This design was run with modified .lib files in place of the original ASAP7 PDK's. Gate delays, capacitances and power were changed (see the excerpt below), so these are not the results of the original ASAP7. The PDK's .lef, .gds and wire RC files are unchanged.

File: config.mk
export PLATFORM = asap7
export DESIGN_NAME = exec_mc
export DESIGN_NICKNAME = d
export VERILOG_FILES = /design/src/rtl/exec_mc_pkg.sv /design/src/rtl/exec_mc_mul.sv /design/src/rtl/exec_mc.sv
export SDC_FILE = /design/constraint.sdc
export NUM_CORES = 1
export LEC_CHECK = 0
export ABC_AREA = 1
export BC_NLDM_LIB_FILES = /design/modified/asap7sc7p5t_AO_RVT_FF_nldm_211120.lib /design/modified/asap7sc7p5t_INVBUF_RVT_FF_nldm_220122.lib /design/modified/asap7sc7p5t_OA_RVT_FF_nldm_211120.lib /design/modified/asap7sc7p5t_SIMPLE_RVT_FF_nldm_211120.lib /design/modified/asap7sc7p5t_SEQ_RVT_FF_nldm_220123.lib
export BUFFER_PORTS_ARGS = -buffer_cell BUFx4_ASAP7_75t_R
export CAP_MARGIN = 20
export CORE_ASPECT_RATIO = 1.5
export CORE_UTILIZATION = 25
export CORNER = BC
export CTS_BUF_LIST = BUFx4_ASAP7_75t_R BUFx8_ASAP7_75t_R
export DETAILED_ROUTE_END_ITERATION = 7
export GPL_ROUTABILITY_DRIVEN = 0
export PLACE_DENSITY_LB_ADDON = 0.2
export SLEW_MARGIN = 30
export SYNTH_ARGS = -nofsm -noshare
export SYNTH_HDL_FRONTEND = slang
export SYNTH_HIERARCHICAL = 1
export SYNTH_MINIMUM_KEEP_SIZE = 0
export SYNTH_SLANG_ARGS = --single-unit
File: constraint.sdc
# times in ps, capacitances in fF
create_clock -name clock -period 800 [get_ports clock]
set_clock_uncertainty 5 [all_clocks]
set_input_delay 40 -clock clock [delete_from_list [all_inputs] [get_ports clock]]
set_output_delay 40 -clock clock [all_outputs]
set_load 1 [all_outputs]
File: src/rtl/exec_mc_pkg.sv
// Shared opcodes, FSM state type and width helper for the exec_mc execute stage.
package exec_mc_pkg;

    localparam int OP_ADD  = 0;
    localparam int OP_SUB  = 1;
    localparam int OP_AND  = 2;
    localparam int OP_OR   = 3;
    localparam int OP_XOR  = 4;
    localparam int OP_PASS = 5;
    localparam int OP_SHL  = 6;
    localparam int OP_MUL  = 7;

    typedef enum logic [1:0] {
        ST_IDLE = 2'd0,
        ST_MUL  = 2'd1,
        ST_DONE = 2'd2
    } state_t;

    function automatic int clog2(input int unsigned value);
        int          r;
        int unsigned v;
        r = 0;
        v = value - 1;
        while (v > 0) begin
            r = r + 1;
            v = v >> 1;
        end
        return r;
    endfunction

endpackage

File: src/rtl/exec_mc_mul.sv
// Iterative shift-add multiplier: one partial product per cycle, W iterations.
module exec_mul_iter
    import exec_mc_pkg::*;
#(
    parameter int IALU_WORD_WIDTH = 16
) (
    input  logic                       clk,
    input  logic                       rst_n,
    input  logic                       i_start,
    input  logic                       i_run,
    input  logic [IALU_WORD_WIDTH-1:0] i_a,
    input  logic [IALU_WORD_WIDTH-1:0] i_b,
    output logic                       o_last,
    output logic [IALU_WORD_WIDTH-1:0] o_product
);

    localparam int W  = IALU_WORD_WIDTH;
    localparam int CW = clog2(W);

    logic [W-1:0]  r_mcand;
    logic [W-1:0]  r_mplier;
    logic [W-1:0]  r_acc;
    logic [CW-1:0] r_cnt;

    always_ff @(posedge clk or negedge rst_n) begin
        if (!rst_n) begin
            r_mcand  <= '0;
            r_mplier <= '0;
            r_acc    <= '0;
            r_cnt    <= '0;
        end else if (i_start) begin
            r_mcand  <= i_a;
            r_mplier <= i_b;
            r_acc    <= '0;
            r_cnt    <= CW'(W - 1);
        end else if (i_run) begin
            if (r_mplier[0]) begin
                r_acc <= r_acc + r_mcand;
            end
            r_mcand  <= r_mcand << 1;
            r_mplier <= r_mplier >> 1;
            r_cnt    <= r_cnt - CW'(1);
        end
    end

    assign o_last    = i_run && (r_cnt == '0);
    assign o_product = r_acc;

endmodule

File: src/rtl/exec_mc.sv
// Multi-cycle execute stage: ALU, optional iterative MUL (EXEC_MC_MUL_EN),
// branch/jump resolution and valid/ready handshake toward memory/writeback.
module exec_mc
    import exec_mc_pkg::*;
#(
    parameter int IALU_WORD_WIDTH = 16,
    parameter int PC_WIDTH        = 12,
    parameter int PMEM_ADDR_WIDTH = 12,
    parameter int DMEM_ADDR_WIDTH = 12,
    parameter int REG_IDX_WIDTH   = 4,
    parameter int OP_WIDTH        = 3,
    parameter int PC_INCREMENT    = 2
) (
    input  logic                       clock,
    input  logic                       reset,
    input  logic                       in_valid,
    input  logic [OP_WIDTH-1:0]        in_op,
    input  logic                       in_act_incr_pc_is_res,
    input  logic                       in_act_jump,
    input  logic                       in_act_branch_zero,
    input  logic                       in_act_load_dmem,
    input  logic                       in_act_store_dmem,
    input  logic                       in_act_write_res_to_reg,
    input  logic [PC_WIDTH-1:0]        in_pc,
    input  logic [REG_IDX_WIDTH-1:0]   in_res_reg_idx,
    input  logic [IALU_WORD_WIDTH-1:0] in_src1,
    input  logic [IALU_WORD_WIDTH-1:0] in_src2,
    output logic                       out_ready,
    output logic                       out_valid,
    output logic [IALU_WORD_WIDTH-1:0] out_res,
    output logic [REG_IDX_WIDTH-1:0]   out_res_reg_idx,
    output logic                       out_act_load_dmem,
    output logic                       out_act_store_dmem,
    output logic                       out_act_write_res_to_reg,
    output logic [DMEM_ADDR_WIDTH-1:0] out_dmem_rd_addr,
    output logic [DMEM_ADDR_WIDTH-1:0] out_dmem_wr_addr,
    output logic [IALU_WORD_WIDTH-1:0] out_dmem_wr_word,
    output logic                       out_flush,
    output logic                       out_set_pc,
    output logic [PMEM_ADDR_WIDTH-1:0] out_new_pc
);

    localparam int W   = IALU_WORD_WIDTH;
    localparam int SHW = clog2(W);

    logic                     r_cap;
    logic [OP_WIDTH-1:0]      r_op;
    logic                     r_incr, r_jump, r_bz, r_ld, r_st, r_wr;
    logic [PC_WIDTH-1:0]      r_pc;
    logic [REG_IDX_WIDTH-1:0] r_idx;
    logic [W-1:0]             r_src1, r_src2;

    logic                       w_capture, w_ready, w_valid;
    logic [W-1:0]               w_alu, w_res, w_mul_res;
    logic [PC_WIDTH-1:0]        w_pc_inc;
    logic [PMEM_ADDR_WIDTH-1:0] w_br_target;
    logic                       w_jump_tk, w_br_tk;

    assign w_capture = in_valid && w_ready;

    always_ff @(posedge clock or negedge reset) begin
        if (!reset) begin
            r_cap  <= 1'b0;
            r_op   <= '0;
            r_incr <= 1'b0;
            r_jump <= 1'b0;
            r_bz   <= 1'b0;
            r_ld   <= 1'b0;
            r_st   <= 1'b0;
            r_wr   <= 1'b0;
            r_pc   <= '0;
            r_idx  <= '0;
            r_src1 <= '0;
            r_src2 <= '0;
        end else begin
            r_cap <= w_capture;
            if (w_capture) begin
                r_op   <= in_op;
                r_incr <= in_act_incr_pc_is_res;
                r_jump <= in_act_jump;
                r_bz   <= in_act_branch_zero;
                r_ld   <= in_act_load_dmem;
                r_st   <= in_act_store_dmem;
                r_wr   <= in_act_write_res_to_reg;
                r_pc   <= in_pc;
                r_idx  <= in_res_reg_idx;
                r_src1 <= in_src1;
                r_src2 <= in_src2;
            end
        end
    end

`ifdef EXEC_MC_MUL_EN
    state_t       r_state, w_state_nxt;
    logic         w_mul_start, w_mul_run, w_mul_last;
    logic [W-1:0] w_product;

    assign w_mul_start = w_capture && (in_op == OP_WIDTH'(OP_MUL));
    assign w_mul_run   = (r_state == ST_MUL);
    assign w_mul_res   = w_product;

    exec_mul_iter #(
        .IALU_WORD_WIDTH(IALU_WORD_WIDTH)
    ) u_mul (
        .clk      (clock),
        .rst_n    (reset),
        .i_start  (w_mul_start),
        .i_run    (w_mul_run),
        .i_a      (in_src1),
        .i_b      (in_src2),
        .o_last   (w_mul_last),
        .o_product(w_product)
    );

    always_ff @(posedge clock or negedge reset) begin
        if (!reset) begin
            r_state <= ST_IDLE;
        end else begin
            r_state <= w_state_nxt;
        end
    end

    // Sampled regs cannot change during MUL (ready is low), so DONE reuses them.
    always_comb begin
        w_state_nxt = r_state;
        w_ready     = 1'b1;
        w_valid     = 1'b0;
        case (r_state)
            ST_IDLE: begin
                w_valid = r_cap;
                if (w_mul_start) w_state_nxt = ST_MUL;
            end
            ST_MUL: begin
                w_ready = 1'b0;
                if (w_mul_last) w_state_nxt = ST_DONE;
            end
            ST_DONE: begin
                w_valid     = 1'b1;
                w_state_nxt = w_mul_start ? ST_MUL : ST_IDLE;
            end
            default: w_state_nxt = ST_IDLE;
        endcase
    end
`else
    assign w_ready   = 1'b1;
    assign w_valid   = r_cap;
    assign w_mul_res = '0;
`endif

    always_comb begin
        w_alu = '0;
        case (r_op)
            OP_WIDTH'(OP_ADD):  w_alu = r_src1 + r_src2;
            OP_WIDTH'(OP_SUB):  w_alu = r_src1 - r_src2;
            OP_WIDTH'(OP_AND):  w_alu = r_src1 & r_src2;
            OP_WIDTH'(OP_OR):   w_alu = r_src1 | r_src2;
            OP_WIDTH'(OP_XOR):  w_alu = r_src1 ^ r_src2;
            OP_WIDTH'(OP_PASS): w_alu = r_src2;
            OP_WIDTH'(OP_SHL):  w_alu = r_src1 << r_src2[SHW-1:0];
            default:            w_alu = w_mul_res;
        endcase
    end

    assign w_pc_inc    = r_pc + PC_WIDTH'(PC_INCREMENT);
    assign w_res       = r_incr ? W'(w_pc_inc) : w_alu;
    assign w_br_target = PMEM_ADDR_WIDTH'(r_pc) + r_src2[PMEM_ADDR_WIDTH-1:0];
    assign w_jump_tk   = w_valid && r_jump;
    assign w_br_tk     = w_valid && r_bz && (r_src1 == '0);

    assign out_ready                = w_ready;
    assign out_valid                = w_valid;
    assign out_res                  = w_valid ? w_res : '0;
    assign out_res_reg_idx          = w_valid ? r_idx : '0;
    assign out_act_load_dmem        = w_valid && r_ld;
    assign out_act_store_dmem       = w_valid && r_st;
    assign out_act_write_res_to_reg = w_valid && r_wr;
    assign out_dmem_rd_addr         = (w_valid && r_ld) ? r_src1[DMEM_ADDR_WIDTH-1:0] : '0;
    assign out_dmem_wr_addr         = (w_valid && r_st) ? r_src1[DMEM_ADDR_WIDTH-1:0] : '0;
    assign out_dmem_wr_word         = (w_valid && r_st) ? r_src2 : '0;
    assign out_flush                = w_jump_tk || w_br_tk;
    assign out_set_pc               = w_jump_tk || w_br_tk;
    assign out_new_pc               = w_jump_tk ? w_res[PMEM_ADDR_WIDTH-1:0] :
                                      w_br_tk   ? w_br_target : '0;

endmodule

File: asap7_excerpts/config.mk
# From asap7/config.mk (excerpt)
# A value set with ?= is a default, which the design's own settings replace.
export DONT_USE_CELLS          = *x1p*_ASAP7* *xp*_ASAP7*
export DONT_USE_CELLS          += SDF* ICG*
export IO_PLACER_H             ?= M4
export IO_PLACER_V             ?= M5
export PLACE_DENSITY ?= 0.60
export MIN_ROUTING_LAYER       ?= M2
export MIN_CLK_ROUTING_LAYER   ?= M4
export MAX_ROUTING_LAYER       ?= M7
File: asap7_excerpts/tech.lef
# From asap7/lef/asap7_tech_1x_201209.lef (excerpt)
LAYER M1
  TYPE ROUTING ;
  DIRECTION VERTICAL ;
  PITCH 0.036 ;
  WIDTH 0.018 ;
END M1
LAYER M2
  TYPE ROUTING ;
  DIRECTION HORIZONTAL ;
  WIDTH 0.018 ;
  PITCH 0.045 0.036 ;
END M2
LAYER M3
  TYPE ROUTING ;
  DIRECTION VERTICAL ;
  PITCH 0.036 ;
  WIDTH 0.018 ;
END M3
LAYER M4
  TYPE ROUTING ;
  DIRECTION HORIZONTAL ;
  PITCH 0.048 ;
  WIDTH 0.024 ;
END M4
LAYER M5
  TYPE ROUTING ;
  DIRECTION VERTICAL ;
  PITCH 0.048 ;
  WIDTH 0.024 ;
END M5
LAYER M6
  TYPE ROUTING ;
  DIRECTION HORIZONTAL ;
  PITCH 0.064 ;
  WIDTH 0.032 ;
END M6
LAYER M7
  TYPE ROUTING ;
  DIRECTION VERTICAL ;
  PITCH 0.064 ;
  WIDTH 0.032 ;
  TYPE ROUTING ;
  DIRECTION VERTICAL ;
END M7
# From asap7/lef/asap7sc7p5t_28_R_1x_220121a.lef (excerpt)
SITE asap7sc7p5t
  CLASS CORE ;
  SIZE 0.054 BY 0.270 ;
END asap7sc7p5t
File: asap7_excerpts/setRC.tcl
# From asap7/setRC.tcl (excerpt)
# Resistance in kohm and capacitance in fF, per um of wire. Final timing uses extracted values instead.
set_layer_rc -layer M2 -resistance 4.62311E-02 -capacitance 1.84542E-01
set_layer_rc -layer M3 -resistance 3.63251E-02 -capacitance 1.53955E-01
set_layer_rc -layer M4 -resistance 2.03083E-02 -capacitance 1.89434E-01
set_layer_rc -layer M5 -resistance 1.93005E-02 -capacitance 1.71593E-01
set_layer_rc -layer M6 -resistance 1.18619E-02 -capacitance 1.76146E-01
set_layer_rc -layer M7 -resistance 1.25311E-02 -capacitance 1.47030E-01
set_wire_rc -signal -resistance 3.23151E-02 -capacitance 1.73323E-01
set_wire_rc -clock -resistance 5.13971E-02 -capacitance 1.44549E-01
File: asap7_excerpts/modified/cells.lib
/* modified .lib (not the original values) */
/* Excerpt of the modified library that the flow read. It holds, for a selection of cell families,
   the type with the most instances after synthesis of the first run. It also covers part of the
   worst setup path after layout of the first run. Some of that path's arcs have their delay table,
   with only the index points near the path's slews and loads. Of an arc's conditions, only those
   that set its delay on the path are kept. Further tables are examples, with their first few index
   points only. All files have the units and conditions of the first. Other cells, attributes and
   tables are omitted. */
/* /design/modified/asap7sc7p5t_AO_RVT_FF_nldm_211120.lib (modified) */
library (asap7sc7p5t_AO_RVT_FF_nldm_211120) {
  delay_model : table_lookup;
  capacitive_load_unit (1,ff);
  leakage_power_unit : "1pW";
  time_unit : "1ps";
  voltage_unit : "1V";
  input_threshold_pct_fall : 50;
  input_threshold_pct_rise : 50;
  nom_voltage : 0.77;
  output_threshold_pct_fall : 50;
  output_threshold_pct_rise : 50;
  slew_lower_threshold_pct_fall : 10;
  slew_lower_threshold_pct_rise : 10;
  slew_upper_threshold_pct_fall : 90;
  slew_upper_threshold_pct_rise : 90;
  lu_table_template (delay_template_7x7_x1) {
    variable_1 : input_net_transition;
    variable_2 : total_output_net_capacitance;
  }
  power_lut_template (power_template_7x7_x1) {
    variable_1 : input_transition_time;
    variable_2 : total_output_net_capacitance;
  }
  cell (AO21x1_ASAP7_75t_R) {
    area : 0.08748;
    leakage_power () {
      value : 61.5113;
    }
    pin (Y) {
      direction : output;
      function : "(A1 * A2) + (B)";
      max_capacitance : 46.08;
      timing () {
        related_pin : "A1";
        timing_sense : positive_unate;
        timing_type : combinational;
        cell_rise (delay_template_7x7_x1) {
          index_1 ("10, 20, 40");
          index_2 ("0.72, 1.44, 2.88");
          values ( \
            "14.4999, 17.0011, 21.4678", \
            "16.0956, 18.6426, 23.1569", \
            "18.306, 20.8849, 25.4543" \
          );
        }
      }
      internal_power () {
        related_pin : "B";
        when : "(!A1 * !A2)";
        rise_power (power_template_7x7_x1) {
          index_1 ("5, 10");
          index_2 ("0.72, 1.44, 2.88");
          values ( \
            "0.204283, 0.213894, 0.222228", \
            "0.194474, 0.202383, 0.211009" \
          );
        }
      }
    }
    pin (A1) {
      direction : input;
      capacitance : 0.564207;
    }
    pin (A2) {
      direction : input;
      capacitance : 0.577097;
    }
    pin (B) {
      direction : input;
      capacitance : 0.577361;
    }
  }
}
/* /design/modified/asap7sc7p5t_INVBUF_RVT_FF_nldm_220122.lib (modified) */
library (asap7sc7p5t_INVBUF_RVT_FF_nldm_211120) {
  lu_table_template (delay_template_7x7_x1) {
    variable_1 : input_net_transition;
    variable_2 : total_output_net_capacitance;
  }
  cell (BUFx2_ASAP7_75t_R) {
    area : 0.0729;
    leakage_power () {
      value : 49.5778;
    }
    pin (Y) {
      direction : output;
      function : "A";
      max_capacitance : 92.16;
    }
    pin (A) {
      direction : input;
      capacitance : 0.663598;
    }
  }
  cell (BUFx4_ASAP7_75t_R) {
    area : 0.10206;
    pin (Y) {
      direction : output;
      function : "A";
      max_capacitance : 184.32;
      timing () {
        related_pin : "A";
        timing_sense : positive_unate;
        timing_type : combinational;
        cell_fall (delay_template_7x7_x1) {
          index_1 ("5, 10");
          index_2 ("2.88, 5.76, 11.52");
          values ( \
            "23.8736, 27.1056, 32.4716", \
            "25.7707, 29.0619, 34.4473" \
          );
        }
      }
    }
    pin (A) {
      direction : input;
      capacitance : 0.669261;
    }
  }
  cell (INVx1_ASAP7_75t_R) {
    area : 0.04374;
    leakage_power () {
      value : 13.6988;
    }
    pin (Y) {
      direction : output;
      function : "!A";
      max_capacitance : 46.08;
    }
    pin (A) {
      direction : input;
      capacitance : 0.881994;
    }
  }
  cell (INVx2_ASAP7_75t_R) {
    area : 0.05832;
    pin (Y) {
      direction : output;
      function : "!A";
      max_capacitance : 92.16;
      timing () {
        related_pin : "A";
        timing_sense : negative_unate;
        timing_type : combinational;
        cell_fall (delay_template_7x7_x1) {
          index_1 ("10, 20, 40");
          index_2 ("1.44, 2.88");
          values ( \
            "6.03601, 8.31628", \
            "7.59007, 10.6333", \
            "9.5253, 13.638" \
          );
        }
      }
    }
    pin (A) {
      direction : input;
      capacitance : 1.70338;
    }
  }
}
/* /design/modified/asap7sc7p5t_OA_RVT_FF_nldm_211120.lib (modified) */
library (asap7sc7p5t_OA_RVT_FF_nldm_211120) {
  lu_table_template (delay_template_7x7_x1) {
    variable_1 : input_net_transition;
    variable_2 : total_output_net_capacitance;
  }
  cell (OA21x2_ASAP7_75t_R) {
    area : 0.10206;
    leakage_power () {
      value : 88.7947;
    }
    pin (Y) {
      direction : output;
      function : "(A1 * B) + (A2 * B)";
      max_capacitance : 92.16;
    }
    pin (A1) {
      direction : input;
      capacitance : 0.618357;
    }
    pin (A2) {
      direction : input;
      capacitance : 0.64849;
    }
    pin (B) {
      direction : input;
      capacitance : 0.636321;
    }
  }
  cell (OAI21x1_ASAP7_75t_R) {
    area : 0.11664;
    pin (Y) {
      direction : output;
      function : "(!A1 * !A2) + (!B)";
      max_capacitance : 46.08;
      timing () {
        related_pin : "A2";
        timing_sense : negative_unate;
        timing_type : combinational;
        cell_fall (delay_template_7x7_x1) {
          index_1 ("20, 40");
          index_2 ("1.44, 2.88, 5.76");
          values ( \
            "17.1606, 22.5887, 32.7169", \
            "20.9187, 27.342, 38.5775" \
          );
        }
      }
    }
    pin (A1) {
      direction : input;
      capacitance : 1.23921;
    }
    pin (A2) {
      direction : input;
      capacitance : 1.07892;
    }
    pin (B) {
      direction : input;
      capacitance : 1.37889;
    }
  }
}
/* /design/modified/asap7sc7p5t_SIMPLE_RVT_FF_nldm_211120.lib (modified) */
library (asap7sc7p5t_SIMPLE_RVT_FF_nldm_250407) {
  lu_table_template (delay_template_7x7) {
    variable_1 : input_net_transition;
    variable_2 : total_output_net_capacitance;
  }
  power_lut_template (power_template_7x7) {
    variable_1 : input_transition_time;
    variable_2 : total_output_net_capacitance;
  }
  cell (AND2x2_ASAP7_75t_R) {
    area : 0.08748;
    cell_leakage_power : 48.4364;
    leakage_power () {
      value : 48.4364;
    }
    pin (Y) {
      direction : output;
      function : "(A * B)";
      max_capacitance : 92.16;
      timing () {
        related_pin : "A";
        timing_sense : positive_unate;
        timing_type : combinational;
        cell_rise (delay_template_7x7) {
          index_1 ("5, 10, 20");
          index_2 ("1.44, 2.88, 5.76");
          values ( \
            "15.0996, 17.6851, 22.1451", \
            "16.1074, 18.6905, 23.1446", \
            "17.9061, 20.5029, 24.9702" \
          );
        }
      }
    }
    pin (A) {
      direction : input;
      capacitance : 0.650356;
    }
    pin (B) {
      direction : input;
      capacitance : 0.663563;
    }
  }
  cell (FAx1_ASAP7_75t_R) {
    area : 0.20412;
    cell_leakage_power : 68.3521;
    leakage_power () {
      value : 68.3521;
    }
    pin (CON) {
      direction : output;
      function : "(!A * !B) + (!A * !CI) + (!B * !CI)";
      max_capacitance : 46.08;
      timing () {
        related_pin : "B";
        timing_sense : negative_unate;
        timing_type : combinational;
        when : "(!A * CI)";
        cell_rise (delay_template_7x7) {
          index_1 ("80, 160");
          index_2 ("2.88, 5.76");
          values ( \
            "63.0733, 85.3698", \
            "82.6374, 111.652" \
          );
        }
      }
    }
    pin (SN) {
      direction : output;
      function : "(A * B * !CI) + (A * !B * CI) + (!A * B * CI) + (!A * !B * !CI)";
      max_capacitance : 46.08;
    }
    pin (A) {
      direction : input;
      capacitance : 2.34977;
    }
    pin (B) {
      direction : input;
      capacitance : 2.57828;
    }
    pin (CI) {
      direction : input;
      capacitance : 1.89898;
    }
  }
  cell (NAND2x1_ASAP7_75t_R) {
    area : 0.08748;
    cell_leakage_power : 40.1625;
    leakage_power () {
      value : 40.1625;
    }
    pin (Y) {
      direction : output;
      function : "(!A) + (!B)";
      max_capacitance : 46.08;
      timing () {
        related_pin : "A";
        timing_sense : negative_unate;
        timing_type : combinational;
        cell_rise (delay_template_7x7) {
          index_1 ("5, 10, 20");
          index_2 ("0.72, 1.44, 2.88");
          values ( \
            "8.37534, 10.5378, 14.7412", \
            "10.1455, 12.3209, 16.5529", \
            "13.2778, 15.8662, 20.2651" \
          );
        }
      }
    }
    pin (A) {
      direction : input;
      capacitance : 1.15451;
    }
    pin (B) {
      direction : input;
      capacitance : 1.15619;
    }
  }
  cell (NOR2x1_ASAP7_75t_R) {
    area : 0.08748;
    cell_leakage_power : 33.0285;
    leakage_power () {
      value : 33.0285;
    }
    pin (Y) {
      direction : output;
      function : "(!A * !B)";
      max_capacitance : 46.08;
      timing () {
        related_pin : "B";
        timing_sense : negative_unate;
        timing_type : combinational;
        cell_fall (delay_template_7x7) {
          index_1 ("5, 10, 20, 40, 80, 160, 320");
          index_2 ("0.72, 1.44");
          values ( \
            "5.93753, 7.81562", \
            "7.30655, 9.34449", \
            "9.0746, 11.7693", \
            "11.4497, 14.9524", \
            "14.5917, 19.2001", \
            "18.7978, 24.8735", \
            "24.245, 32.3534" \
          );
        }
      }
      internal_power () {
        related_pin : "B";
        rise_power (power_template_7x7) {
          index_1 ("5, 10, 20");
          index_2 ("0.72, 1.44");
          values ( \
            "1.07814, 1.10305", \
            "1.05044, 1.0711", \
            "1.04554, 1.05602" \
          );
        }
      }
    }
    pin (A) {
      direction : input;
      capacitance : 1.07855;
    }
    pin (B) {
      direction : input;
      capacitance : 1.09315;
    }
  }
  cell (OR2x2_ASAP7_75t_R) {
    area : 0.08748;
    cell_leakage_power : 55.5355;
    leakage_power () {
      value : 55.5355;
    }
    pin (Y) {
      direction : output;
      function : "(A) + (B)";
      max_capacitance : 92.16;
      timing () {
        related_pin : "A";
        timing_sense : positive_unate;
        timing_type : combinational;
        cell_rise (delay_template_7x7) {
          index_1 ("5, 10");
          index_2 ("1.44, 2.88");
          values ( \
            "22.7111, 26.456", \
            "25.1926, 28.9278" \
          );
        }
      }
    }
    pin (A) {
      direction : input;
      capacitance : 0.556895;
    }
    pin (B) {
      direction : input;
      capacitance : 0.554881;
    }
  }
  cell (TIEHIx1_ASAP7_75t_R) {
    area : 0.04374;
    cell_leakage_power : 0.518908;
    leakage_power () {
      value : 0.518908;
    }
    pin (H) {
      direction : output;
      function : "1";
    }
  }
  cell (XOR2x2_ASAP7_75t_R) {
    area : 0.16038;
    cell_leakage_power : 91.4776;
    leakage_power () {
      value : 91.4776;
    }
    pin (Y) {
      direction : output;
      function : "(A * !B) + (!A * B)";
      max_capacitance : 92.16;
      timing () {
        related_pin : "A";
        timing_sense : non_unate;
        timing_type : combinational;
        cell_rise (delay_template_7x7) {
          index_1 ("10, 20, 40");
          index_2 ("1.44, 2.88");
          values ( \
            "28.4565, 31.4558", \
            "31.4124, 34.4142", \
            "35.783, 38.7611" \
          );
        }
      }
    }
    pin (A) {
      direction : input;
      capacitance : 0.985868;
    }
    pin (B) {
      direction : input;
      capacitance : 1.07092;
    }
  }
}
/* /design/modified/asap7sc7p5t_SEQ_RVT_FF_nldm_220123.lib (modified) */
library (asap7sc7p5t_SEQ_RVT_FF_nldm_220123) {
  lu_table_template (delay_template_7x7) {
    variable_1 : input_net_transition;
    variable_2 : total_output_net_capacitance;
  }
  power_lut_template (passive_power_template_7x1) {
    variable_1 : input_transition_time;
  }
  cell (DFFASRHQNx1_ASAP7_75t_R) {
    area : 0.37908;
    leakage_power () {
      value : 85.802;
    }
    pin (QN) {
      direction : output;
      function : "IQN";
      max_capacitance : 46.08;
      timing () {
        related_pin : "CLK";
        timing_sense : non_unate;
        timing_type : rising_edge;
        cell_rise (delay_template_7x7) {
          index_1 ("10, 20");
          index_2 ("5.76, 11.52, 23.04, 46.08");
          values ( \
            "62.6852, 80.6702, 114.152, 180.331", \
            "65.6399, 83.6182, 117.101, 183.293" \
          );
        }
      }
    }
    pin (CLK) {
      direction : input;
      capacitance : 0.608814;
      internal_power () {
        when : "(!D * !RESETN * !SETN * !QN)";
        rise_power (passive_power_template_7x1) {
          index_1 ("5, 10");
          values ( \
            "0.692415, 0.682396" \
          );
        }
      }
    }
    pin (D) {
      direction : input;
      capacitance : 0.754349;
    }
    pin (RESETN) {
      direction : input;
      capacitance : 0.97152;
    }
    pin (SETN) {
      direction : input;
      capacitance : 1.409;
    }
    ff (IQN,IQNN) {
      clear : "!SETN";
      clocked_on : "CLK";
      next_state : "!D";
      preset : "!RESETN";
    }
  }
}
The following results are with the modified .lib, not the original.
# == Use of the excerpt's cells after synthesis of the first run ==
# synth_cell_usage
lib_cell,count,total_area_um2
NOR2x1,173,15.134
AO21x1,133,11.635
INVx1,107,4.680
AND2x2,105,9.185
NAND2x1,73,6.386
DFFASRHQNx1,58,21.987
BUFx2,53,3.864
XOR2x2,32,5.132
OA21x2,26,2.654
OAI21x1,12,1.400
FAx1,3,0.612
INVx2,3,0.175
OR2x2,2,0.175
TIEHIx1,1,0.044
types not in the excerpt (25),182,23.284
all cells,963,106.347

# == Cell delays on the worst setup path of the routed design of the first run ==
# Extracted parasitics: loads include the wires, and delays are computed at the effective capacitance, not at the whole load.
# layout_path_start
kind,register to output
launch_clock_arrival_ps,55.3
# layout_arcs
lib_cell,pins,edges,input_wire_delay_ps,in_slew_ps,fanout,load_fF,cell_delay_ps
DFFASRHQNx1,CLK -> QN,rise -> rise,0.0,14.7,18,16.87,97.0
INVx1,A -> Y,rise -> fall,0.7,121.5,23,23.28,99.5
FAx1,B -> CON,fall -> rise,3.3,148.7,3,5.24,102.3
NOR2x1,B -> Y,rise -> fall,1.2,134.5,1,1.14,20.7
NOR2x1,B -> Y,fall -> rise,0.1,27.2,1,0.61,9.8
AO21x1,A1 -> Y,rise -> rise,0.0,12.4,2,2.32,20.1
AOI21x1,A2 -> Y,rise -> fall,0.2,19.0,3,2.86,14.3
AOI21x1,A2 -> Y,fall -> rise,0.3,20.5,3,3.45,20.1
OAI21x1,A2 -> Y,rise -> fall,0.2,29.1,2,2.20,21.9
AOI21x1,A2 -> Y,fall -> rise,0.2,28.9,2,1.67,16.3
AO21x1,A1 -> Y,rise -> rise,0.1,22.3,1,0.98,17.2
XOR2x2,A -> Y,rise -> rise,0.1,10.4,1,1.16,28.0
NOR2x1,B -> Y,rise -> fall,0.1,9.2,1,1.26,8.6
AOI21x1,B -> Y,fall -> rise,0.1,13.5,1,1.75,14.1
INVx2,A -> Y,rise -> fall,0.1,32.0,1,0.70,6.9
BUFx4,A -> Y,fall -> fall,0.0,8.4,1,1.31,23.4
# layout_capture
arrival_ps,582.2
required_time_ps,755.0
path_slack_ps,172.8

The following results are with the modified .lib, not the original.
==> results of run 1 <==
## cell usage in the layout (no fill, tap or decap), types with 5 or more instances in the layout
master       Yosys  final
BUFx4            0    138
AND3x1          22     22
DFFASRHQNx1     58     58
NOR2x1         173    173
AO21x1         133    133
TIEHIx1          1     59
OAI21x1         12     12
AOI211x1         5      5
INVx2            3      6
XNOR2x2          5      5
AOI22x1         14     14
NOR3x1           9      9
INVx1          107    107
BUFx8            0     10
XOR2x2          32     32
NAND3x1          8      8
AND2x2         105    105
AOI21x1         73     73
OA21x2          26     26
BUFx2           53     57
NOR2x2          10     10
NAND2x1         73     73
## metrics by stage
step	hold slack [ps]	area, sq um
final	5.347	130.4
after global routing	7.394	130.4
after CTS	4.855	130.4
after detailed placement	53.58	124.0
after global placement	53.57	124.0
after floorplan	16.58	108.9
## registers in the layout (all words and copies together), names as in the netlist
name	cells
r_bz	1
r_ld	1
r_op	3
r_wr	1
r_src1	16
r_jump	1
r_pc	12
out_valid	1
r_incr	1
r_st	1
r_idx	4
r_src2	16
## power groups by stage
stage / clock network (mW) / registers, mW / logic (mW)
final: 0.155 / 0.228 / 0.412
after global routing: 0.163 / 0.229 / 0.427
after CTS: 0.159 / 0.228 / 0.413
after detailed placement: 0 / 0.233 / 0.403
after global placement: 0 / 0.233 / 0.402
after floorplan: 0 / 0.216 / 0.346
## cell usage after synthesis, types with 4 or more instances
master and instances:
OA21x2 26, XOR2x2 32, NAND3x1 8, NAND2x1 73, NOR2x1 173, AND3x1 22
AOI21x1 73, XNOR2x2 5, DFFASRHQNx1 58, OA22x2 4, AOI22x1 14, AOI211x1 5
AO22x1 4, OAI21x1 12, AND2x2 105, NOR3x1 9, NOR2x2 10, AND5x1 4
AO21x1 133, INVx1 107, BUFx2 53
## per-layer routing
layer,wire [um],share of wire,global-route usage
M7,0,0,0
M6,0,0,0
M4,147,0.046,0.01839
M2,1220,0.39,0.1533
M5,85,0.027,0.01827
M3,1715,0.54,0.1745
## cell families (layout without fill, tap and decap cells)
family	Yosys count	count (layout)	synth area share
buf+inv	168	322	0.08802
compound gates	278	278	0.2767
other cells	1	59	0.0004113
simple gates	414	414	0.3613
fa+ha+maj	6	6	0.009460
flops	58	58	0.2067
xor+xnor	38	38	0.05744
## area by class of cell
class	instances	area, sq um
Clock buffer	11	1.852
Clock inverter	5	0.3499
Fill cell	2179	291.3
Inverter	110	4.855
Multi-Input combinational cell	736	74.96
Sequential cell	58	21.99
Tap cell	186	5.424
Tie cell	59	2.581
Timing Repair Buffer	196	18.37
## path summary, 6_finish.rpt
kind	to	slack (ps)	cells past startpoint
setup / recovery	out_new_pc[11]	173	15
hold / removal	r_idx[0]$_DFFE_PN0P_	5	1
setup reg to reg	r_src2[0]$_DFFE_PN0P_	647	3
hold reg to reg	r_ld$_DFFE_PN0P_	54	2
max in group asynchronous	r_src2[6]$_DFFE_PN0P_	729	1
min in group clock	out_valid$_DFF_PN0_	10	1
## what timing repair did
item | 4_1_cts | 5_1_grt
hold buffers | 57 | 0
setup buffers | 0 | 0
gates resized for setup | 0 | 0
hold endpoints to repair | 57 | 0
==> flow_summary_export.csv, run 1 <==
group,metric,value,unit
critical_path,path_buf_inv,3,
finish,drive_gt1_frac,0.3472,
global_routing,grt_pass1_wl,4.708,mm
floorplan,die_area,513.6,sq um
synth,synth_cell_types,39,
critical_path,cp_data_arrival_time,582,ps
power,ir_worst_vdd,1.449,mV
synth,syn_avg_cell_area,0.1104,sq um
critical_path,timing.rr.start,"r_src2[0]$_DFFE_PN0P_",
synth,synth_top_area_share,0.2067,
critical_path,critPathCaptureType,"primary output",
timing,max_freq,1594,MHz
timing,max_slew_margin,0.3704,
floorplan,die_w,18.84,um
detailed_routing,via_count,8544,
critical_path,cp_top_family,"buffers and inverters",
synth,yosys.area.top_type,"DFFASRHQNx1",
timing,finalCriticalPeriod,627.2,ps
detailed_routing,drt-initial-drc-count,127,
critical_path,crit_top_cell,"AOI21x1",
timing,rsz0062_at_grt,"no",
floorplan,core-area,421.7,sq um
clocking,clk_pin_slew_worst_paths,16,ps
power,total_power,0.7941,mW
place,io_buffers,137,
run_status,status,"finished, final reports clean",
power,switching_share,0.3103,
timing,tightest_slew,201.5,ps
critical_path,path_cells,"INVx1 -> FAx1 -> NOR2x1 -> NOR2x1 -> AO21x1 -> AOI21x1 -> AOI21x1 -> OAI21x1 -> AOI21x1 -> AO21x1 -> XOR2x2 -> NOR2x1 -> AOI21x1 -> INVx2 -> BUFx4",
hold_path,hp-class,"in -> async",
floorplan,io-pin-count,139,
power,p_clk_frac,0.195,
critical_path,cp.required,755,ps
critical_path,crit_slowest_cell,"FAx1",
critical_path,start_kind,"flip-flop",
detailed_routing,wl,3.168,mm
timing,timing.final.ws_setup,172.8,ps
critical_path,crit_start,"r_src2[1]$_DFFE_PN0P_",
finish,area_delta_synth_final,22.59,%
clocking,cts_buffers,9,
power,p_comb_frac,0.518,
floorplan,die-height,27.26,um
synth,synthTopCellsByArea,"DFFASRHQNx1 21%, NOR2x1 14%, AO21x1 11%, AND2x2 8.6%, AOI21x1 8.0%",
synth,ys_seq_elements,58,
power,cellLeakagePower,45.97,nW
timing,slew_violations,0,
detailed_routing,postRouteAntennaNets,0,
critical_path,crit_path_max_incr_delay,102,ps
power,p_int,0.5476,mW
power,power_density,6091,mW/mm^2
global_routing,grt_pass1_vias,8336,
clocking,clk_latency,57,ps
place,post-dp-hpwl,2.550,mm
synth,synthArstFlopShare,1.000,
critical_path,crit_type,"reg -> out",
finish,layoutNonFillerInstCount,1361,
flow_run,drv_cap,0,
clocking,numClockSinks,58,
timing,finalSetupTns,0,ps
detailed_routing,drc_errors,0,
global_routing,grt_max_degree,77,
detailed_routing,first_pass_iters,3,
detailed_routing,post_drt_via_cell_ratio,6.278,
global_routing,grt.overflow.total,0,
timing,fin_crit_sh,0.7840,
place,place_inst,1288,
synth,netlist_area,106.3,sq um
finish,final_nets,1233,
timing,finalHoldViolCount,0,
synth,ys_warn_count,32,
clocking,cts.path.max_buffers,2,
synth,synthesis.instances,963,
power,pwr-share-seq,0.287,
synth,synth_ff_type,"DFFASRHQNx1",
clocking,cts-root-buf,"BUFx8",
clocking,cts_tree,"built",
place,post-place-ws,235.8,ps
critical_path,crit_path_max_fanout,23,
power,switchingPower,0.2464,mW
detailed_routing,wl_per_cell,2.328,um
synth,synth-seq-area-share,0.2067,
global_routing,grt_usage,0.07586,
finish,fin_util,0.3092,
finish,n_antenna_cell,0,
floorplan,initial_core_util,0.2522,
clocking,h-tree-depth,3,
timing,setup_violations,0,
floorplan,row_count,93,
(Power assumes the default switching activity.)
==> inputs of run 2 (changes only) <==
==> constraint.sdc (replaced) <==
# times in ps, capacitances in fF
create_clock -name clock -period 590 [get_ports clock]
set_clock_uncertainty 5 [all_clocks]
set_input_delay 29.5 -clock clock [delete_from_list [all_inputs] [get_ports clock]]
set_output_delay 29.5 -clock clock [all_outputs]
set_load 1 [all_outputs]
The following results are with the modified .lib, not the original.
==> run 2 against run 1 <==
- sequential power is 35% higher
- combinational power is 39% higher
- die area stayed put
- flip-flop and latch count stayed put
- hold slack worse by 1.9 ps
- clock power is 36% higher
- sequential share of layout area is 0.34 points lower
- register-to-register slack worse by 230 ps
- utilization is 0.63 points higher
==> flow_summary_export.csv, run 2 (same netlist as run 1, synthesis figures left out) <==
group,metric,value,unit
finish,n_antenna_cell,0,
timing,fin_crit_sh,0.9154,
critical_path,critPathCaptureType,"primary output",
clocking,cts_tree,"built",
finish,layout_common_cells,"173 x NOR2x1, 138 x BUFx4, 133 x AO21x1",
global_routing,grt_usage,0.07876,
power,total_power,1.090,mW
detailed_routing,via_count,8947,
detailed_routing,drc_errors,0,
floorplan,initial_core_util,0.2522,
global_routing,grt_pass1_vias,8697,
clocking,cts.path.max_buffers,2,
timing,max_slew_margin,0.3682,
critical_path,crit_type,"reg -> out",
clocking,numClockSinks,58,
critical_path,cp.required,556,ps
clocking,cts_setup_buffers,0,
run_status,status,"finished, final reports clean",
finish,area_delta_synth_final,25.09,%
critical_path,start_kind,"flip-flop",
floorplan,core-area,421.7,sq um
flow_run,drv_cap,0,
detailed_routing,first_pass_iters,4,
clocking,cts-root-buf,"BUFx8",
power,power_density,8196,mW/mm^2
timing,max_freq,1852,MHz
floorplan,row_count,93,
finish,final_common_cell,"NOR2x1",
finish,final_nets,1266,
critical_path,r2r_slack,422,ps
critical_path,crit_path_max_fanout,13,
detailed_routing,postRouteAntennaNets,0,
floorplan,die_w,18.84,um
global_routing,grt_max_degree,89,
finish,drive_gt1_frac,0.3651,
timing,rsz0062_at_grt,"no",
timing,finalSetupTns,0,ps
detailed_routing,wl,3.304,mm
power,ir_worst_vdd,2.147,mV
global_routing,grt.overflow.total,0,
global_routing,grt_pass1_wl,4.906,mm
timing,setup_violations,0,
clocking,clk_pin_slew_worst_paths,17,ps
floorplan,die-height,27.26,um
clocking,clk_latency,55,ps
power,cellLeakagePower,46.97,nW
floorplan,io-pin-count,139,
timing,tightest_slew,202.2,ps
detailed_routing,wl_per_cell,2.370,um
timing,finalCriticalPeriod,540.1,ps
detailed_routing,post_drt_via_cell_ratio,6.418,
clocking,h-tree-depth,3,
critical_path,cp_data_arrival_time,506,ps
hold_path,min-delay-start,"in_src2[5]",
floorplan,die_area,513.6,sq um
clocking,cts_buffers,9,
critical_path,crit_start,"r_op[2]$_DFFE_PN0P_",
place,io_buffers,137,
place,post-dp-hpwl,2.622,mm
finish,largestRegisters,"r_src1: 16 flops, r_src2: 16 flops, r_pc: 12 flops",
timing,slew_violations,0,
critical_path,timing.rr.start,"r_src2[2]$_DFFE_PN0P_",
detailed_routing,drt-initial-drc-count,202,
hold_path,hp-class,"in -> reg",
timing,finalHoldViolCount,0,
## run 2: cell count changes in the layout (fill, tap and decap cells not counted), sizes merged
cell	before	now
BUF	207	240
## run 2: final timing paths
path / cells past startpoint / endpoint
min in group asynchronous: 3 / r_idx[3]$_DFFE_PN0P_
worst min register to register: 2 / r_ld$_DFFE_PN0P_
worst min-delay path: 3 / r_src2[5]$_DFFE_PN0P_
worst max register to register: 3 / r_src2[2]$_DFFE_PN0P_
worst max-delay path: 16 / out_res[13]
max in group asynchronous: 4 / r_src2[4]$_DFFE_PN0P_
## run 2: cell type report
cell class	instances	area [sq um]
clock inverters	5	0.3499
inverters	110	4.855
multi-input cells	736	74.96
well taps	186	5.424
clock buffers	11	1.852
tie cells	59	2.581
fillers	2218	288.7
repair buffers	229	21.02
flip-flops and latches	58	21.99
## run 2: routing by layer
| metal | track usage | vias to the layer above | routed length, um |
|---|---|---|---|
| M7 | 0 | - | 0 |
| M6 | 0 | 0 | 0 |
| M5 | 0.01939 | 0 | 90 |
| M4 | 0.01952 | 85 | 165 |
| M3 | 0.1797 | 342 | 1788 |
| M2 | 0.1602 | 5007 | 1260 |
| M1 | - | 3513 | - |
## run 2: critical path, stage by stage (launching register included)
cell	delay, ps
DFFASRHQNx1	73
NAND2x2	46
NOR2x2	41
AOI21x1	52
NOR2x2	31
AND2x4	25
NAND2x1	9
AOI21x1	18
NOR2x2	22
AND3x1	27
NAND2x1	10
NAND2x1	14
NOR2x1	10
AOI21x1	11
NAND2x1	12
AOI21x1	12
BUFx4	28
## run 2: metrics by stage
step | instance area (sq um) | worst slack (ps) | hold WS [ps] | util | cells
6_report | 133.0 | 49.92 | 3.459 | 0.3155 | 1394
5_1_grt | 133.0 | 24.26 | 0.6590 | 0.3155 | 1394
4_1_cts | 132.6 | 49.21 | 0.01400 | 0.3144 | 1391
3_5_place_dp | 124.3 | 113.4 | 49.56 | 0.2948 | 1292
3_3_place_gp | 124.3 | 114.4 | 49.35 | 0.2948 | 1292
2_1_floorplan | 108.9 | 176.1 | 6.075 | - | 1021
## run 2: timing repair
item                      CTS  global route
hold buffers               83             2
gates resized for setup     0             0
hold endpoints to repair   82             7
## run 2: power by group
part           switching [mW]  internal, mW
Clock                  0.0741         0.137
Sequential             0.0345         0.272
Combinational           0.232         0.341
Total                   0.340         0.750
==> inputs of run 3 (changes only) <==
--- a/config.mk
+++ b/config.mk
@@ -5,7 +5,6 @@
 export SDC_FILE = /design/constraint.sdc
 export NUM_CORES = 1
 export LEC_CHECK = 0
-export ABC_AREA = 1
 export BC_NLDM_LIB_FILES = /design/modified/asap7sc7p5t_AO_RVT_FF_nldm_211120.lib /design/modified/asap7sc7p5t_INVBUF_RVT_FF_nldm_220122.lib /design/modified/asap7sc7p5t_OA_RVT_FF_nldm_211120.lib /design/modified/asap7sc7p5t_SIMPLE_RVT_FF_nldm_211120.lib /design/modified/asap7sc7p5t_SEQ_RVT_FF_nldm_220123.lib
 export BUFFER_PORTS_ARGS = -buffer_cell BUFx4_ASAP7_75t_R
 export CAP_MARGIN = 20
The following results are with the modified .lib, not the original.
==> run 3 against run 2 <==
- combinational power is 4.0% lower
- cell count is 11% lower
- setup slack worse by 31 ps
- sequential share of layout area is 1.2 points higher
- critical endpoint is now out_res[15]
- largest cell class unchanged
- critical path type unchanged
- clock power is 3% lower
- sequential power is 2% higher
- non-clock buffer count is 19 higher
- cell area is 7.0% lower
- maximum frequency is 5.4% lower
- clock-buffer cell count is 2 lower
- via count is 2.9% lower
==> flow_summary_export.csv, run 3 <==
group,metric,value,unit
critical_path,start_kind,"flip-flop",
synth,synth_ff_type,"DFFASRHQNx1",
clocking,cts_tree,"built",
synth,synthTopCellsByArea,"DFFASRHQNx1 23%, AO21x1 13%, NOR2x1 11%, XNOR2x2 6.4%, BUFx2 5.1%",
floorplan,io-pin-count,139,
finish,final_common_cell,"AO21x1",
place,post-dp-hpwl,2.437,mm
clocking,clk_pin_slew_worst_paths,17,ps
clocking,cts.path.max_buffers,2,
run_status,status,"finished, final reports clean",
global_routing,grt_pass1_vias,7926,
critical_path,cp_top_family,"simple AND/OR/NAND/NOR gates",
finish,layoutNonFillerInstCount,1242,
critical_path,crit_path_max_fanout,19,
timing,max_slew_margin,0.3687,
synth,synth_cell_types,41,
critical_path,crit_slowest_cell,"DFFASRHQNx1",
hold_path,min-delay-start,"in_src2[13]",
timing,tightest_slew,202.0,ps
critical_path,crit_type,"reg -> out",
critical_path,cp_data_arrival_time,537,ps
global_routing,grt_max_degree,65,
timing,max_freq,1751,MHz
critical_path,path_cells,"AND4x1 -> AO32x1 -> XOR2x2 -> XNOR2x2 -> OR5x1 -> AOI21x1 -> OR5x1 -> AND3x2 -> AND5x1 -> OA31x2 -> BUFx4",
timing,finalSetupTns,0,ps
critical_path,rr_worst_depth,2,
hold_path,hp-class,"in -> reg",
timing,finalHoldViolCount,0,
synth,synthesis.instances,819,
detailed_routing,drt-initial-drc-count,239,
detailed_routing,wl,3.204,mm
floorplan,die_area,473.5,sq um
timing,setup_violations,0,
critical_path,regToRegEndpoint,"r_src1[9]$_DFFE_PN0P_",
timing,slew_violations,0,
finish,n_antenna_cell,0,
synth,synth_top_area_share,0.2261,
finish,layout_common_cells,"150 x AO21x1, 137 x BUFx4, 122 x NOR2x1",
clocking,cts-root-buf,"BUFx8",
clocking,clk_latency,57,ps
global_routing,grt_pass1_wl,4.670,mm
clocking,h-tree-depth,3,
floorplan,initial_core_util,0.2524,
power,ir_worst_vdd,2.062,mV
synth,synth_commonest_cells,"150 x AO21x1, 122 x NOR2x1, 68 x BUFx2, 58 x DFFASRHQNx1, 45 x NAND2x1",
clocking,cts_resized,0,
clocking,cts_buffers,9,
synth,synthArstFlopShare,1.000,
critical_path,path_buf_inv,1,
timing,fin_crit_sh,0.9678,
global_routing,grt.overflow.total,0,
floorplan,core-area,385.4,sq um
finish,fin_util,0.3211,
floorplan,row_count,89,
synth,synth-seq-area-share,0.2261,
synth,ys_seq_elements,58,
synth,synth.most_common_cell,"AO21x1",
finish,drive_gt1_frac,0.4182,
place,io_buffers,137,
floorplan,die_w,18.10,um
clocking,numClockSinks,58,
finish,final_nets,1123,
synth,ys_warn_count,32,
place,post-place-ws,67.16,ps
power,cellLeakagePower,42.35,nW
critical_path,r2r_slack,411,ps
place,place_inst,1134,
flow_run,drv_cap,0,
critical_path,cp.required,556,ps
finish,finalInstanceArea,123.7,sq um
detailed_routing,drc_errors,0,
hold_path,hold_depth,3,
timing,finalCriticalPeriod,571.0,ps
synth,netlist_area,97.26,sq um
floorplan,die-height,26.16,um
detailed_routing,post_drt_via_cell_ratio,6.995,
detailed_routing,postRouteAntennaNets,0,
global_routing,grt_usage,0.08180,
place,postPlaceCellArea,114.8,sq um
timing,rsz0062_at_grt,"no",
critical_path,crit_path_max_incr_delay,94,ps
critical_path,timing.rr.start,"r_src1[9]$_DFFE_PN0P_",
hold_path,holdPathEnd,"r_src2[13]$_DFFE_PN0P_",
detailed_routing,first_pass_iters,4,
detailed_routing,wl_per_cell,2.580,um
finish,largestRegisters,"r_src1: 16 flops, r_src2: 16 flops, r_pc: 12 flops",
synth,syn_avg_cell_area,0.1188,sq um
detailed_routing,via_count,8688,
finish,area_delta_synth_final,27.22,%
power,power_density,8625,mW/mm^2
synth,yosys.area.top_type,"DFFASRHQNx1",
critical_path,crit_top_cell,"OR5x1",
critical_path,critPathCaptureType,"primary output",
timing,timing.final.ws_setup,18.98,ps
critical_path,crit_cells,11,
## run 3: how the worst max path moves through the flow
stage	start	to	slack, ps
4_1_cts	r_src2[0]$_DFFE_PN0P_	out_new_pc[11]	8
5_1_grt	r_src2[3]$_DFFE_PN0P_	out_res[15]	4
6_report	r_src2[3]$_DFFE_PN0P_	out_res[15]	19
3_3_place_gp	r_src2[1]$_DFFE_PN0P_	out_new_pc[11]	68
2_1_floorplan	r_src2[0]$_DFFE_PN0P_	out_new_pc[11]	52
3_5_place_dp	r_src2[1]$_DFFE_PN0P_	out_new_pc[11]	67
## run 3: final cells by class
cell class	count	area (sq um)
well taps	178	5.190
repair buffers	248	22.50
fillers	2011	261.7
clock inverters	6	0.5103
tie cells	59	2.581
flip-flops and latches	58	21.99
multi-input cells	644	67.64
clock buffers	9	1.575
inverters	40	1.764
## run 3: layer usage
| layer | track usage | wire, um | vias to the layer above |
|---|---|---|---|
| M1 | - | - | 3260 |
| M2 | 0.1669 | 1155 | 4896 |
| M3 | 0.1854 | 1765 | 422 |
| M4 | 0.01847 | 173 | 108 |
| M5 | 0.02209 | 110 | 2 |
| M6 | 0 | 0 | 0 |
| M7 | 0 | 0 | - |
## run 3: timing repair
action,4_1_cts,5_1_grt
pin swaps,0,0
hold buffers,87,3
setup buffers,1,2
setup endpoints to repair,1,3
hold endpoints to repair,83,3
## run 3: per-stage QoR
step                power [mW]  hold WS, ps
global placement        0.8455        39.59
CTS                      1.068       0.1500
detailed placement      0.8450        40.01
global route             1.094      0.08703
finish                   1.067        3.241
floorplan               0.7446        6.075
## run 3: logic make-up after synthesis
logic type                 after synthesis  share of synthesized area
AOI/OAI and AO/OA                      276                     0.3042
xor gates and xnor gates                57                    0.09414
adders and majority gates               16                    0.02383
buffers and inverters                  116                    0.07810
DFF                                     58                     0.2261
other                                    1                  0.0004497
and+or+nand+nor                        295                     0.2733
## run 3: where the power goes
part           total [mW]  leakage [nW]  switching [mW]  internal (mW)
registers           0.314          3.03          0.0417          0.272
clock network       0.204         0.938          0.0813          0.123
logic               0.549          38.4           0.182          0.367
## run 3: worst min-delay path, cell delays in order
cell,delay (ps)
BUFx2,13
BUFx4,22
AO21x1,16
